===== src/rtl/rvfi_seq_pkg.sv =====
// Shared types and payload layout for the RVFI retirement serializer.
// Payload field offsets are derived from XLEN/ILEN so every user agrees on packing.
package rvfi_seq_pkg;

  localparam int DEF_XLEN = 32;
  localparam int DEF_ILEN = 32;

  function automatic int off_insn(input int xlen, input int ilen);
    return 0 * xlen + 0 * ilen;
  endfunction

  function automatic int off_trap(input int ilen);
    return ilen;
  endfunction

  function automatic int off_halt(input int ilen);
    return ilen + 1;
  endfunction

  function automatic int off_intr(input int ilen);
    return ilen + 2;
  endfunction

  function automatic int off_mode(input int ilen);
    return ilen + 3;
  endfunction

  function automatic int off_ixl(input int ilen);
    return ilen + 5;
  endfunction

  function automatic int off_rs1_addr(input int ilen);
    return ilen + 7;
  endfunction

  function automatic int off_rs2_addr(input int ilen);
    return ilen + 12;
  endfunction

  function automatic int off_rs1_rdata(input int ilen);
    return ilen + 17;
  endfunction

  function automatic int off_rs2_rdata(input int xlen, input int ilen);
    return ilen + 17 + xlen;
  endfunction

  function automatic int off_rd_addr(input int xlen, input int ilen);
    return ilen + 17 + 2 * xlen;
  endfunction

  function automatic int off_rd_wdata(input int xlen, input int ilen);
    return ilen + 22 + 2 * xlen;
  endfunction

  function automatic int off_pc_rdata(input int xlen, input int ilen);
    return ilen + 22 + 3 * xlen;
  endfunction

  function automatic int off_pc_wdata(input int xlen, input int ilen);
    return ilen + 22 + 4 * xlen;
  endfunction

  function automatic int off_mem_addr(input int xlen, input int ilen);
    return ilen + 22 + 5 * xlen;
  endfunction

  function automatic int off_mem_rmask(input int xlen, input int ilen);
    return ilen + 22 + 6 * xlen;
  endfunction

  function automatic int off_mem_wmask(input int xlen, input int ilen);
    return ilen + 22 + 6 * xlen + xlen / 8;
  endfunction

  function automatic int off_mem_rdata(input int xlen, input int ilen);
    return ilen + 22 + 6 * xlen + xlen / 4;
  endfunction

  function automatic int off_mem_wdata(input int xlen, input int ilen);
    return ilen + 22 + 7 * xlen + xlen / 4;
  endfunction

  function automatic int pw_f(input int xlen, input int ilen);
    return ilen + 22 + 8 * xlen + xlen / 4;
  endfunction

  localparam int DEF_PW = pw_f(DEF_XLEN, DEF_ILEN);

  typedef struct packed {
    logic [63:0]       order;
    logic [DEF_PW-1:0] payload;
  } entry_t;

  function automatic int popcount(input logic [31:0] v);
    int r;
    r = 0;
    for (int i = 0; i < 32; i++) begin
      r += int'(v[i]);
    end
    return r;
  endfunction

endpackage


===== src/rtl/rvfi_seq_fifo.sv =====
// Circular buffer: up to NRET writes per cycle, one read per cycle.
// Caller guarantees writes never exceed free space.
module rvfi_seq_fifo #(
  parameter  int NRET  = 1,
  parameter  int W     = 64,
  parameter  int DEPTH = 8,
  localparam int LW    = $clog2(DEPTH) + 1,
  localparam int AW    = (DEPTH > 1) ? $clog2(DEPTH) : 1,
  localparam int CW    = $clog2(NRET + 1)
) (
  input  logic                       clock,
  input  logic                       reset,
  input  logic                       wr_en,
  input  logic [CW-1:0]              wr_cnt,
  input  logic [NRET-1:0][W-1:0]     wr_data,
  input  logic                       rd_en,
  output logic [W-1:0]               rd_data,
  output logic [LW-1:0]              level
);

  logic [W-1:0]  mem_q [DEPTH];
  logic [W-1:0]  mem_d [DEPTH];
  logic [AW-1:0] wr_ptr_q, wr_ptr_d;
  logic [AW-1:0] rd_ptr_q, rd_ptr_d;
  logic [LW-1:0] level_q, level_d;

  always_comb begin
    mem_d    = mem_q;
    wr_ptr_d = wr_ptr_q;
    rd_ptr_d = rd_ptr_q;
    level_d  = level_q;
    if (wr_en) begin
      for (int i = 0; i < NRET; i++) begin
        if (i < int'(wr_cnt)) begin
          mem_d[(int'(wr_ptr_q) + i) % DEPTH] = wr_data[i];
        end
      end
      wr_ptr_d = AW'((int'(wr_ptr_q) + int'(wr_cnt)) % DEPTH);
    end
    if (rd_en) begin
      rd_ptr_d = AW'((int'(rd_ptr_q) + 1) % DEPTH);
    end
    level_d = LW'(int'(level_q)
                  + (wr_en ? int'(wr_cnt) : 0)
                  - (rd_en ? 1 : 0));
  end

  always_ff @(posedge clock) begin
    if (reset) begin
      wr_ptr_q <= '0;
      rd_ptr_q <= '0;
      level_q  <= '0;
    end else begin
      wr_ptr_q <= wr_ptr_d;
      rd_ptr_q <= rd_ptr_d;
      level_q  <= level_d;
    end
  end

  // Storage needs no reset: only slots below level are ever observed.
  always_ff @(posedge clock) begin
    mem_q <= mem_d;
  end

  assign rd_data = mem_q[rd_ptr_q];
  assign level   = level_q;

endmodule


===== src/rtl/rvfi_seq_serializer.sv =====
// Serializes an NRET-wide RVFI retire bus into one retirement per cycle,
// checking program order and flagging dropped groups.
module rvfi_seq_serializer
  import rvfi_seq_pkg::*;
#(
  parameter  int NRET  = 1,
  parameter  int XLEN  = 32,
  parameter  int ILEN  = 32,
  parameter  int DEPTH = 8,
  localparam int PW    = pw_f(XLEN, ILEN),
  localparam int LW    = $clog2(DEPTH) + 1
) (
  input  logic               clock,
  input  logic               reset,
  input  logic [NRET-1:0]    in_valid,
  input  logic [NRET*64-1:0] in_order,
  input  logic [NRET*PW-1:0] in_payload,
  output logic               out_valid,
  input  logic               out_ready,
  output logic [63:0]        out_order,
  output logic [PW-1:0]      out_payload,
  output logic [LW-1:0]      level,
  output logic               err_order,
  output logic               err_overflow
);

  localparam int W  = 64 + PW;
  localparam int CW = $clog2(NRET + 1);

  logic [NRET-1:0][W-1:0] wr_data;
  logic [CW-1:0]          wr_cnt;
  logic                   wr_en;
  logic                   pop;
  logic [W-1:0]           head;
  int                     n;
  int                     space;
  int                     rank;

  logic        exp_valid_q, exp_valid_d;
  logic [63:0] exp_q, exp_d;
  logic        err_order_q, err_order_d;
  logic        err_ovf_q, err_ovf_d;

  // Valid channels packed into the lowest free slots, channel order kept.
  always_comb begin
    wr_data = '0;
    for (int c = 0; c < NRET; c++) begin
      rank = 0;
      for (int j = 0; j < c; j++) begin
        rank += int'(in_valid[j]);
      end
      if (in_valid[c]) begin
        for (int s = 0; s < NRET; s++) begin
          if (s == rank) begin
            wr_data[s] = {in_order[c*64 +: 64], in_payload[c*PW +: PW]};
          end
        end
      end
    end
  end

  always_comb begin
    n      = popcount(32'(in_valid));
    space  = DEPTH - int'(level);
    wr_en  = (n != 0) && (n <= space);
    wr_cnt = CW'(n);
  end

  assign out_valid = (level != '0);
  assign pop       = out_valid && out_ready;

  rvfi_seq_fifo #(
    .NRET  (NRET),
    .W     (W),
    .DEPTH (DEPTH)
  ) u_fifo (
    .clock   (clock),
    .reset   (reset),
    .wr_en   (wr_en),
    .wr_cnt  (wr_cnt),
    .wr_data (wr_data),
    .rd_en   (pop),
    .rd_data (head),
    .level   (level)
  );

  assign out_order   = out_valid ? head[W-1 -: 64] : '0;
  assign out_payload = out_valid ? head[PW-1:0]    : '0;

  // Expected order always follows the last popped entry, so a gap flags once.
  always_comb begin
    exp_valid_d = exp_valid_q;
    exp_d       = exp_q;
    err_order_d = err_order_q;
    err_ovf_d   = err_ovf_q;
    if (pop) begin
      if (exp_valid_q && (out_order != exp_q)) begin
        err_order_d = 1'b1;
      end
      exp_d       = out_order + 64'd1;
      exp_valid_d = 1'b1;
    end
    if ((n != 0) && !wr_en) begin
      err_ovf_d = 1'b1;
    end
  end

  always_ff @(posedge clock) begin
    if (reset) begin
      exp_valid_q <= 1'b0;
      exp_q       <= '0;
      err_order_q <= 1'b0;
      err_ovf_q   <= 1'b0;
    end else begin
      exp_valid_q <= exp_valid_d;
      exp_q       <= exp_d;
      err_order_q <= err_order_d;
      err_ovf_q   <= err_ovf_d;
    end
  end

  assign err_order    = err_order_q;
  assign err_overflow = err_ovf_q;

endmodule


===== config.mk =====
export PLATFORM = ihp-sg13g2
export DESIGN_NAME = rvfi_seq_serializer
export DESIGN_NICKNAME = d
export VERILOG_FILES = /design/src/rtl/rvfi_seq_pkg.sv /design/src/rtl/rvfi_seq_fifo.sv /design/src/rtl/rvfi_seq_serializer.sv
export SDC_FILE = /design/constraint.sdc
export NUM_CORES = 2
export LEC_CHECK = 0
export ABC_CLOCK_PERIOD_IN_PS = 2100
export BUFFER_PORTS_ARGS = -buffer_cell sg13g2_buf_4
export CAP_MARGIN = 20
export CORE_MARGIN = 35
export CORE_UTILIZATION = 46
export CTS_BUF_LIST = sg13g2_buf_8
export DETAILED_ROUTE_END_ITERATION = 8
export GPL_ROUTABILITY_DRIVEN = 0
export MAX_ROUTING_LAYER = Metal4
export PLACE_DENSITY = 0.7
export SYNTH_ARGS = -nofsm -noshare
export SYNTH_HDL_FRONTEND = slang
export SYNTH_SLANG_ARGS = --single-unit

===== constraint.sdc =====
create_clock -name clock -period 2.1 [get_ports clock]
set_input_delay 0.105 -clock clock [delete_from_list [all_inputs] [get_ports clock]]
set_output_delay 0.105 -clock clock [all_outputs]
set_load 0.1 [all_outputs]

## Yosys cells after proc, flatten, opt, wreduce, memory -nomap -nowiden

Cells that the tools add are included.

| storage, ports and cells | value |
|---|---|
| logic and storage cells | 49 |
| register bits after elaboration | 3,133 |

| operators by class | value |
|---|---|
| muxes and demuxes | 11 |
| equality and inequality tests | 1 |
| add/sub/neg operators | 6 |
| magnitude comparators | 5 |
| bitwise gates (word level) | 2 |
| reductions and logical operators | 9 |

Operator list:

| kind | number |
|---|---|
| $bwmux W3056 | 1 |
| $mux W382 | 4 |
| $bmux W382 S3 | 1 |
| $demux W382 S3 | 1 |
| $mux W318 | 1 |
| $add A64 B1 Y64 const B | 1 |
| $mux W64 | 1 |
| $ne A64 B64 Y1 | 1 |
| $ge A32 B4 Y1 const B | 1 |
| $lt A32 B1 Y1 const B | 1 |
| $not A3 Y32 | 1 |
| $le A2 B5 Y1 | 1 |
| $logic_and A1 B1 Y1 | 5 |
| $sub A4 B4 Y5 const A | 1 |
| $add A4 B4 Y4 | 1 |
| $ge A4 B4 Y1 const B | 1 |
| $not A3 Y4 | 1 |
| $reduce_and A2 Y1 | 2 |
| $reduce_bool A4 Y1 | 1 |
| $sub A4 B4 Y4 | 1 |
| $add A3 B1 Y3 | 1 |
| $add A3 B1 Y3 const B | 1 |
| $mux W1 | 2 |
| $logic_not A1 Y1 | 1 |
| $lt A1 B1 Y1 const A | 1 |

## Logic depth before layout (Yosys ltp)

| logic depth | value |
|---|---|
| word-level depth | 8 |
| gate-level depth with buffers | 17 |
| gate-level depth less buffers | 10 |

## By module

Synthesis repeated with hierarchy kept, for this count alone.

| second synthesis, totals | value |
|---|---|
| cells, all modules | 9,965 |
| area, all modules | 276,967.0 um^2 |

Modules (own cells, without submodules):

| module | cells an instance | times used | area an instance (um^2) | seq. area each (um^2) |
|---|---|---|---|---|
| rvfi_seq_fifo | 8,292 | 1 | 258,956.6 | 150,199.7 |
| rvfi_seq_serializer | 1,673 | 1 | 18,010.4 | 3,282.2 |

## Worst setup path before layout

OpenSTA, ideal clock, no wires.

| timing path | value |
|---|---|
| path type | register -> register |
| from | register u_fifo.level_q[1], in the netlist u_fifo.level[1] |
| to | register exp_q[63] |
| arrival time | 2,942 ps |
| buffers on the path | 7 |
| data required time | 1,967 ps |
| library setup time | 133 ps |
| slack | -975 ps |
| cell stages (with the launch flop) | 17 |
| path through | dfrbpq_1 -> buf_4 -> nor4_2 -> buf_8 -> inv_8 -> buf_16 -> buf_8 -> o21ai_1 -> nor4_2 -> and4_1 -> buf_8 -> nand4_1 -> buf_4 -> nor4_2 -> buf_8 -> mux2_1 -> nor3_1 |

| between the ends | value |
|---|---|
| word-level cells in the longest chain between the ends | 3 |
| elaborated cells on any way between the ends | 4 |
| classes of those cells | add/sub (1); mux (1); reduce/logical (2) |

Ends and longest elaborated chain:

| what | RTL line | source |
|---|---|---|
| start, declared | rvfi_seq_fifo.sv:25 | `logic [LW-1:0] level_q, level_d;` |
| start signal, assigned | rvfi_seq_fifo.sv:56 | `level_q <= level_d;` |
| $reduce_bool A4 Y1 | rvfi_seq_serializer.sv:69 | `assign out_valid = (level != '0);` |
| $mux W64 | rvfi_seq_serializer.sv:87 | `assign out_order = out_valid ? head[W-1 -: 64] : '0;` |
| named net out_order[46] | rvfi_seq_serializer.sv:20 | `output logic [63:0] out_order,` |
| $add A64 B1 Y64 | rvfi_seq_serializer.sv:100 | `exp_d = out_order + 64'd1;` |
| end signal, assigned | rvfi_seq_serializer.sv:116 | `exp_q <= exp_d;` |
| end, declared | rvfi_seq_serializer.sv:40 | `logic [63:0] exp_q, exp_d;` |

The timed path passes the listed nets, and every way through them passes these cells.
A chain may end at the register's enable or synchronous reset.

## Worst setup path after layout

| timing path | value |
|---|---|
| from | register u_fifo.rd_ptr_q[1] |
| to | register exp_q[53] |

| between the ends | value |
|---|---|
| word-level cells in the longest chain between the ends | 6 |

Ends and longest elaborated chain:

| what | RTL line | source |
|---|---|---|
| start, declared | rvfi_seq_fifo.sv:24 | `logic [AW-1:0] rd_ptr_q, rd_ptr_d;` |
| start signal, assigned | rvfi_seq_fifo.sv:55 | `rd_ptr_q <= rd_ptr_d;` |
| $not A3 Y4 (implied by the code) | rvfi_seq_fifo.sv:65 | `assign rd_data = mem_q[rd_ptr_q];` |
| $bmux W382 S3 | rvfi_seq_fifo.sv:65 |  |
| $mux W382 (implied by the code) (2 in series) | rvfi_seq_fifo.sv:65 |  |
| $mux W64 | rvfi_seq_serializer.sv:87 |  |
| $add A64 B1 Y64 | rvfi_seq_serializer.sv:100 |  |

Every way passes these cells. The select of a mux whose other input is x is not followed.

==> impl_metrics.json <==
{
  "outcome": "finished, violations left",
  "violations": "fanout limit, setup timing",
  "metal2Wirelength_microns": 325000,
  "power.share.clock_pct": 21.8,
  "complex_gate_fraction_of_the_synthesized_area_pct": 12.1,
  "synth_common_cells": "4,128 x nand2_1, 3,137 x o21ai_1, 3,133 x dfrbpq_1, 1,376 x buf_1, 690 x mux4_1",
  "die-area_sq_mm": 0.685,
  "core_sq_mm": 0.570,
  "start_util_pct": 46.4,
  "power_switching_mw": 31.2,
  "drc_errors": 0,
  "share_comb_of_total_power_pct": 17.1,
  "finalCritPeriodShare_pct": 114,
  "synth.yosys.warnings": 1,
  "worst_ep_arrival_time_ns": 2.86,
  "topRoutingLayerUsed": "Metal4",
  "metal3_wirelength_microns": 267000,
  "ys_ff_latch": 3133,
  "overflow": 0,
  "power_per_cell_area_mw_per_mm2": 442,
  "yosys-mux-area-fraction_pct": 11.2,
  "timing.critical_path.buf_inv": 9,
  "max-cap-violations": 0,
  "synth_comb_area_leader": "simple AND/OR/NAND/NOR gates",
  "n_tap_cell": 0,
  "dominantRegCellSynth": "dfrbpq_1",
  "syn-mean-instance-area_sq_um": 19.1,
  "sw_frac_of_total_pct": 20.4,
  "ant_nets": 0,
  "multi_input_comb_area_sq_mm": 0.101,
  "setup.worst_path.end_class": "flip-flop",
  "largest_net_degree_at_the_start_of_global_routing": 17,
  "fin_crit_ns": 2.39,
  "report.power.total_mw": 153,
  "clock-sinks": 3133,
  "clock_skew_ns": 0.0341,
  "clk_path_buf_depth": 4,
  "power_leakage_nw": 16800,
  "post_synth_xor_area_fraction_pct": 0.506,
  "floorplan.rows": 199,
  "crit_path_cell_trace": "buf_16, buf_4, buf_16, buf_8, mux2_1, nor2_1, nor4_2, buf_2, nand4_1, buf_4, or4_1, buf_8, nor3_2, buf_8, buf_8, a221oi_1, nor3_1",
  "die_width_microns": 828,
  "startpoint_type": "flip-flop",
  "slew_headroom_pct": 80.9,
  "worst_ep_required_time_ns": 2.57,
  "drt-initial-drc-count": 5988,
  "grt_antenna_before_repair": 7,
  "synth_cell_type_count": 41,
  "maxSlewViolCount": 0,
  "cp_top_delay_family": "buffers and inverters",
  "grt_pass1_wl_microns": 885000,
  "final_layout_size_suffix_gt1_share_pct": 16.6,
  "yosys.area_share.simple_pct": 13.0,
  "final_critical_path_setup_slack_ns": -0.290,
  "netlist_area_sq_mm": 0.264,
  "worstHoldPathType": "in -> reg",
  "synth_top_cell_area_share_pct": 58.1,
  "internal_power_mw": 122,
  "netlist.top_cell.by_area": "dfrbpq_1",
  "synth.most_common_cell": "nand2_1",
  "place.port_buffers": 774,
  "final.setup.tns_ns": -10.76,
  "yosys-top-cells-area": "dfrbpq_1 58%, nand2_1 11%, o21ai_1 11%, mux4_1 10%, buf_1 3.8%",
  "critPathMaxFanout": 8,
  "post-dp-hpwl_microns": 466000,
  "final_hold_viol_count": 0,
  "dr.pass1.iters": 6,
  "final_nets": 19900,
  "maximum_operating_frequency_mhz": 418,
  "critPathMaxStageDelay_ns": 0.21,
  "crit_path_frequent_cell": "buf_8",
  "cts.reportedPaths.clkPinSlew_ns": 0.04,
  "max_slew.worst_pin.slew_ns": 0.478,
  "ioPinCount": 775,
  "setup_viol": 117,
  "drt_wl_total_microns": 613000,
  "wl_metal4_microns": 21500,
  "yosysSeqAreaShare_pct": 58.1,
  "num_vias": 114000,
  "rsz0062_at_grt": "yes",
  "place.detailed.instances": 18400,
  "cts_tree": "done",
  "post_synth_inst_count": 13800,
  "routedWlPerCell_microns": 31.4,
  "crit_type": "reg -> reg",
  "vias_per_cell": 5.82,
  "filler_cell_count": 27100,
  "area.sequential_sq_mm": 0.153,
  "filler_free_cell_count_of_the_finished_design": 19500,
  "p_seq_share_pct": 61.1,
  "cts-buffers-inserted": 462,
  "first_global_vias": 115000,
  "die_y_microns": 828,
  "area_growth_pct": 31.0,
  "cts_max_level": 6,
  "worstSkewPairLatency_ns": 0.61,
  "drv_fanout": 4,
  "grt_use_total_pct": 14.9,
  "vdd_drop_max_mv": 15.0,
  "cell_with_the_largest_stage_delay_on_the_worst_path": "dfrbpq_2",
  "ctsRootBufferMaster": "buf_8"
}
area by class of cell:
class | count | area share, %
antenna | 3 | 0.00472
clock inverter | 6 | 0.0121
sequential | 3133 | 44.4
timing repair buffer | 3637 | 16.3
inverter | 38 | 0.125
multi-input combinational | 9078 | 29.1
clock buffer | 517 | 3.52
tie | 3133 | 6.57
power groups by stage:
| stage | registers (mW) | clock network, mW | logic [mW] |
|---|---|---|---|
| 2_1_floorplan | 93.3 | 0 | 15.5 |
| 3_3_place_gp | 94.2 | 0 | 20.8 |
| 3_5_place_dp | 94.3 | 0 | 21.2 |
| 4_1_cts | 93.5 | 33.5 | 23.7 |
| 5_1_grt | 94.0 | 35.6 | 27.8 |
| 6_report | 93.5 | 33.4 | 26.2 |
worst reg2reg max path, stage delays in order, from the launching register on:
cell and delay (ns):
dfrbpq_2 0.21, buf_16 0.10, buf_4 0.10, buf_16 0.08
buf_8 0.09, mux2_1 0.15, nor2_1 0.05, nor4_2 0.21
buf_2 0.14, nand4_1 0.12, buf_4 0.11, or4_1 0.20
buf_8 0.11, nor3_2 0.12, buf_8 0.14, buf_8 0.08
a221oi_1 0.10, nor3_1 0.14
registers in the layout, summed over array words and instances, names as in the netlist:
register and flops:
u_fifo.mem_q 3056, exp_q 64, u_fifo.level 4, u_fifo.rd_ptr_q 3, u_fifo.wr_ptr_q 3, err_order 1
err_overflow 1, exp_valid_q 1
per-stage QoR:
stage / hold WS, ns / instance area (sq um) / setup WS [ns] / util, %
after global placement: 0.270 / 308000 / -0.423 / 54.1
after global routing: 0.00323 / 346000 / -0.440 / 60.7
final: 0.126 / 346000 / -0.290 / 60.7
after detailed placement: 0.275 / 308000 / -0.565 / 54.1
after floorplan: 0.262 / 289000 / -0.714 / -
after CTS: 0.0106 / 336000 / -0.267 / 59.0
layout by cell type (no fill, tap or decap), types with 10 or more instances in the layout:
cell type / instances
o21ai_1: 3137
nand2b_1: 14
buf_16: 273
buf_8: 1149
xor2_1: 32
nand2_2: 307
a21oi_1: 35
nor2_1: 176
and4_1: 14
mux2_1: 173
nor2_2: 18
dlygate4sd3_1: 387
dfrbpq_1: 3126
or4_1: 13
nand3_1: 32
mux2_2: 14
nor3_1: 40
nor4_1: 10
buf_1: 1300
xnor2_1: 60
buf_2: 342
tiehi: 3133
buf_4: 703
nand2_1: 3823
nand4_1: 27
inv_1: 16
nor3_2: 11
a21oi_2: 323
mux4_1: 690
and2_1: 24
nor4_2: 51
path summary, 6_finish.rpt:
check,start,to,slack (ns),cells past startpoint
setup / recovery,u_fifo.rd_ptr_q[1],exp_q[53],-0.29,17
setup reg to reg,u_fifo.rd_ptr_q[1],exp_q[53],-0.29,17
hold / removal,in_valid,u_fifo.wr_ptr_q[0],0.13,6
hold reg to reg,u_fifo.mem_q[2174],u_fifo.mem_q[2174],0.28,2
kinds of logic after synthesis:
family	count (synthesis)
and+or+nand+nor	4596
muxes	877
AOI/OAI and AO/OA	3513
buffers and inverters	1608
other	1
DFF	3133
xor gates and xnor gates	92
timing repair:
| action | 4_1_cts | 5_1_grt |
|---|---|---|
| gates cloned | 0 | 0 |
| endpoints found under the hold margin | 3113 | 0 |
| hold buffers | 387 | 0 |
| setup endpoints to repair | 706 | 1691 |
| gates resized for setup | 1364 | 904 |
| setup buffers | 55 | 237 |
| pin swaps | 134 | 303 |
layer usage:
layer | global-route usage [%] | vias to the layer above
Metal5 | - | -
Metal4 | 0.281 | 0
Metal3 | 17.6 | 2333
Metal2 | 26.0 | 52700
Metal1 | - | 58700
Note: power is estimated with default switching activity, not from simulation.
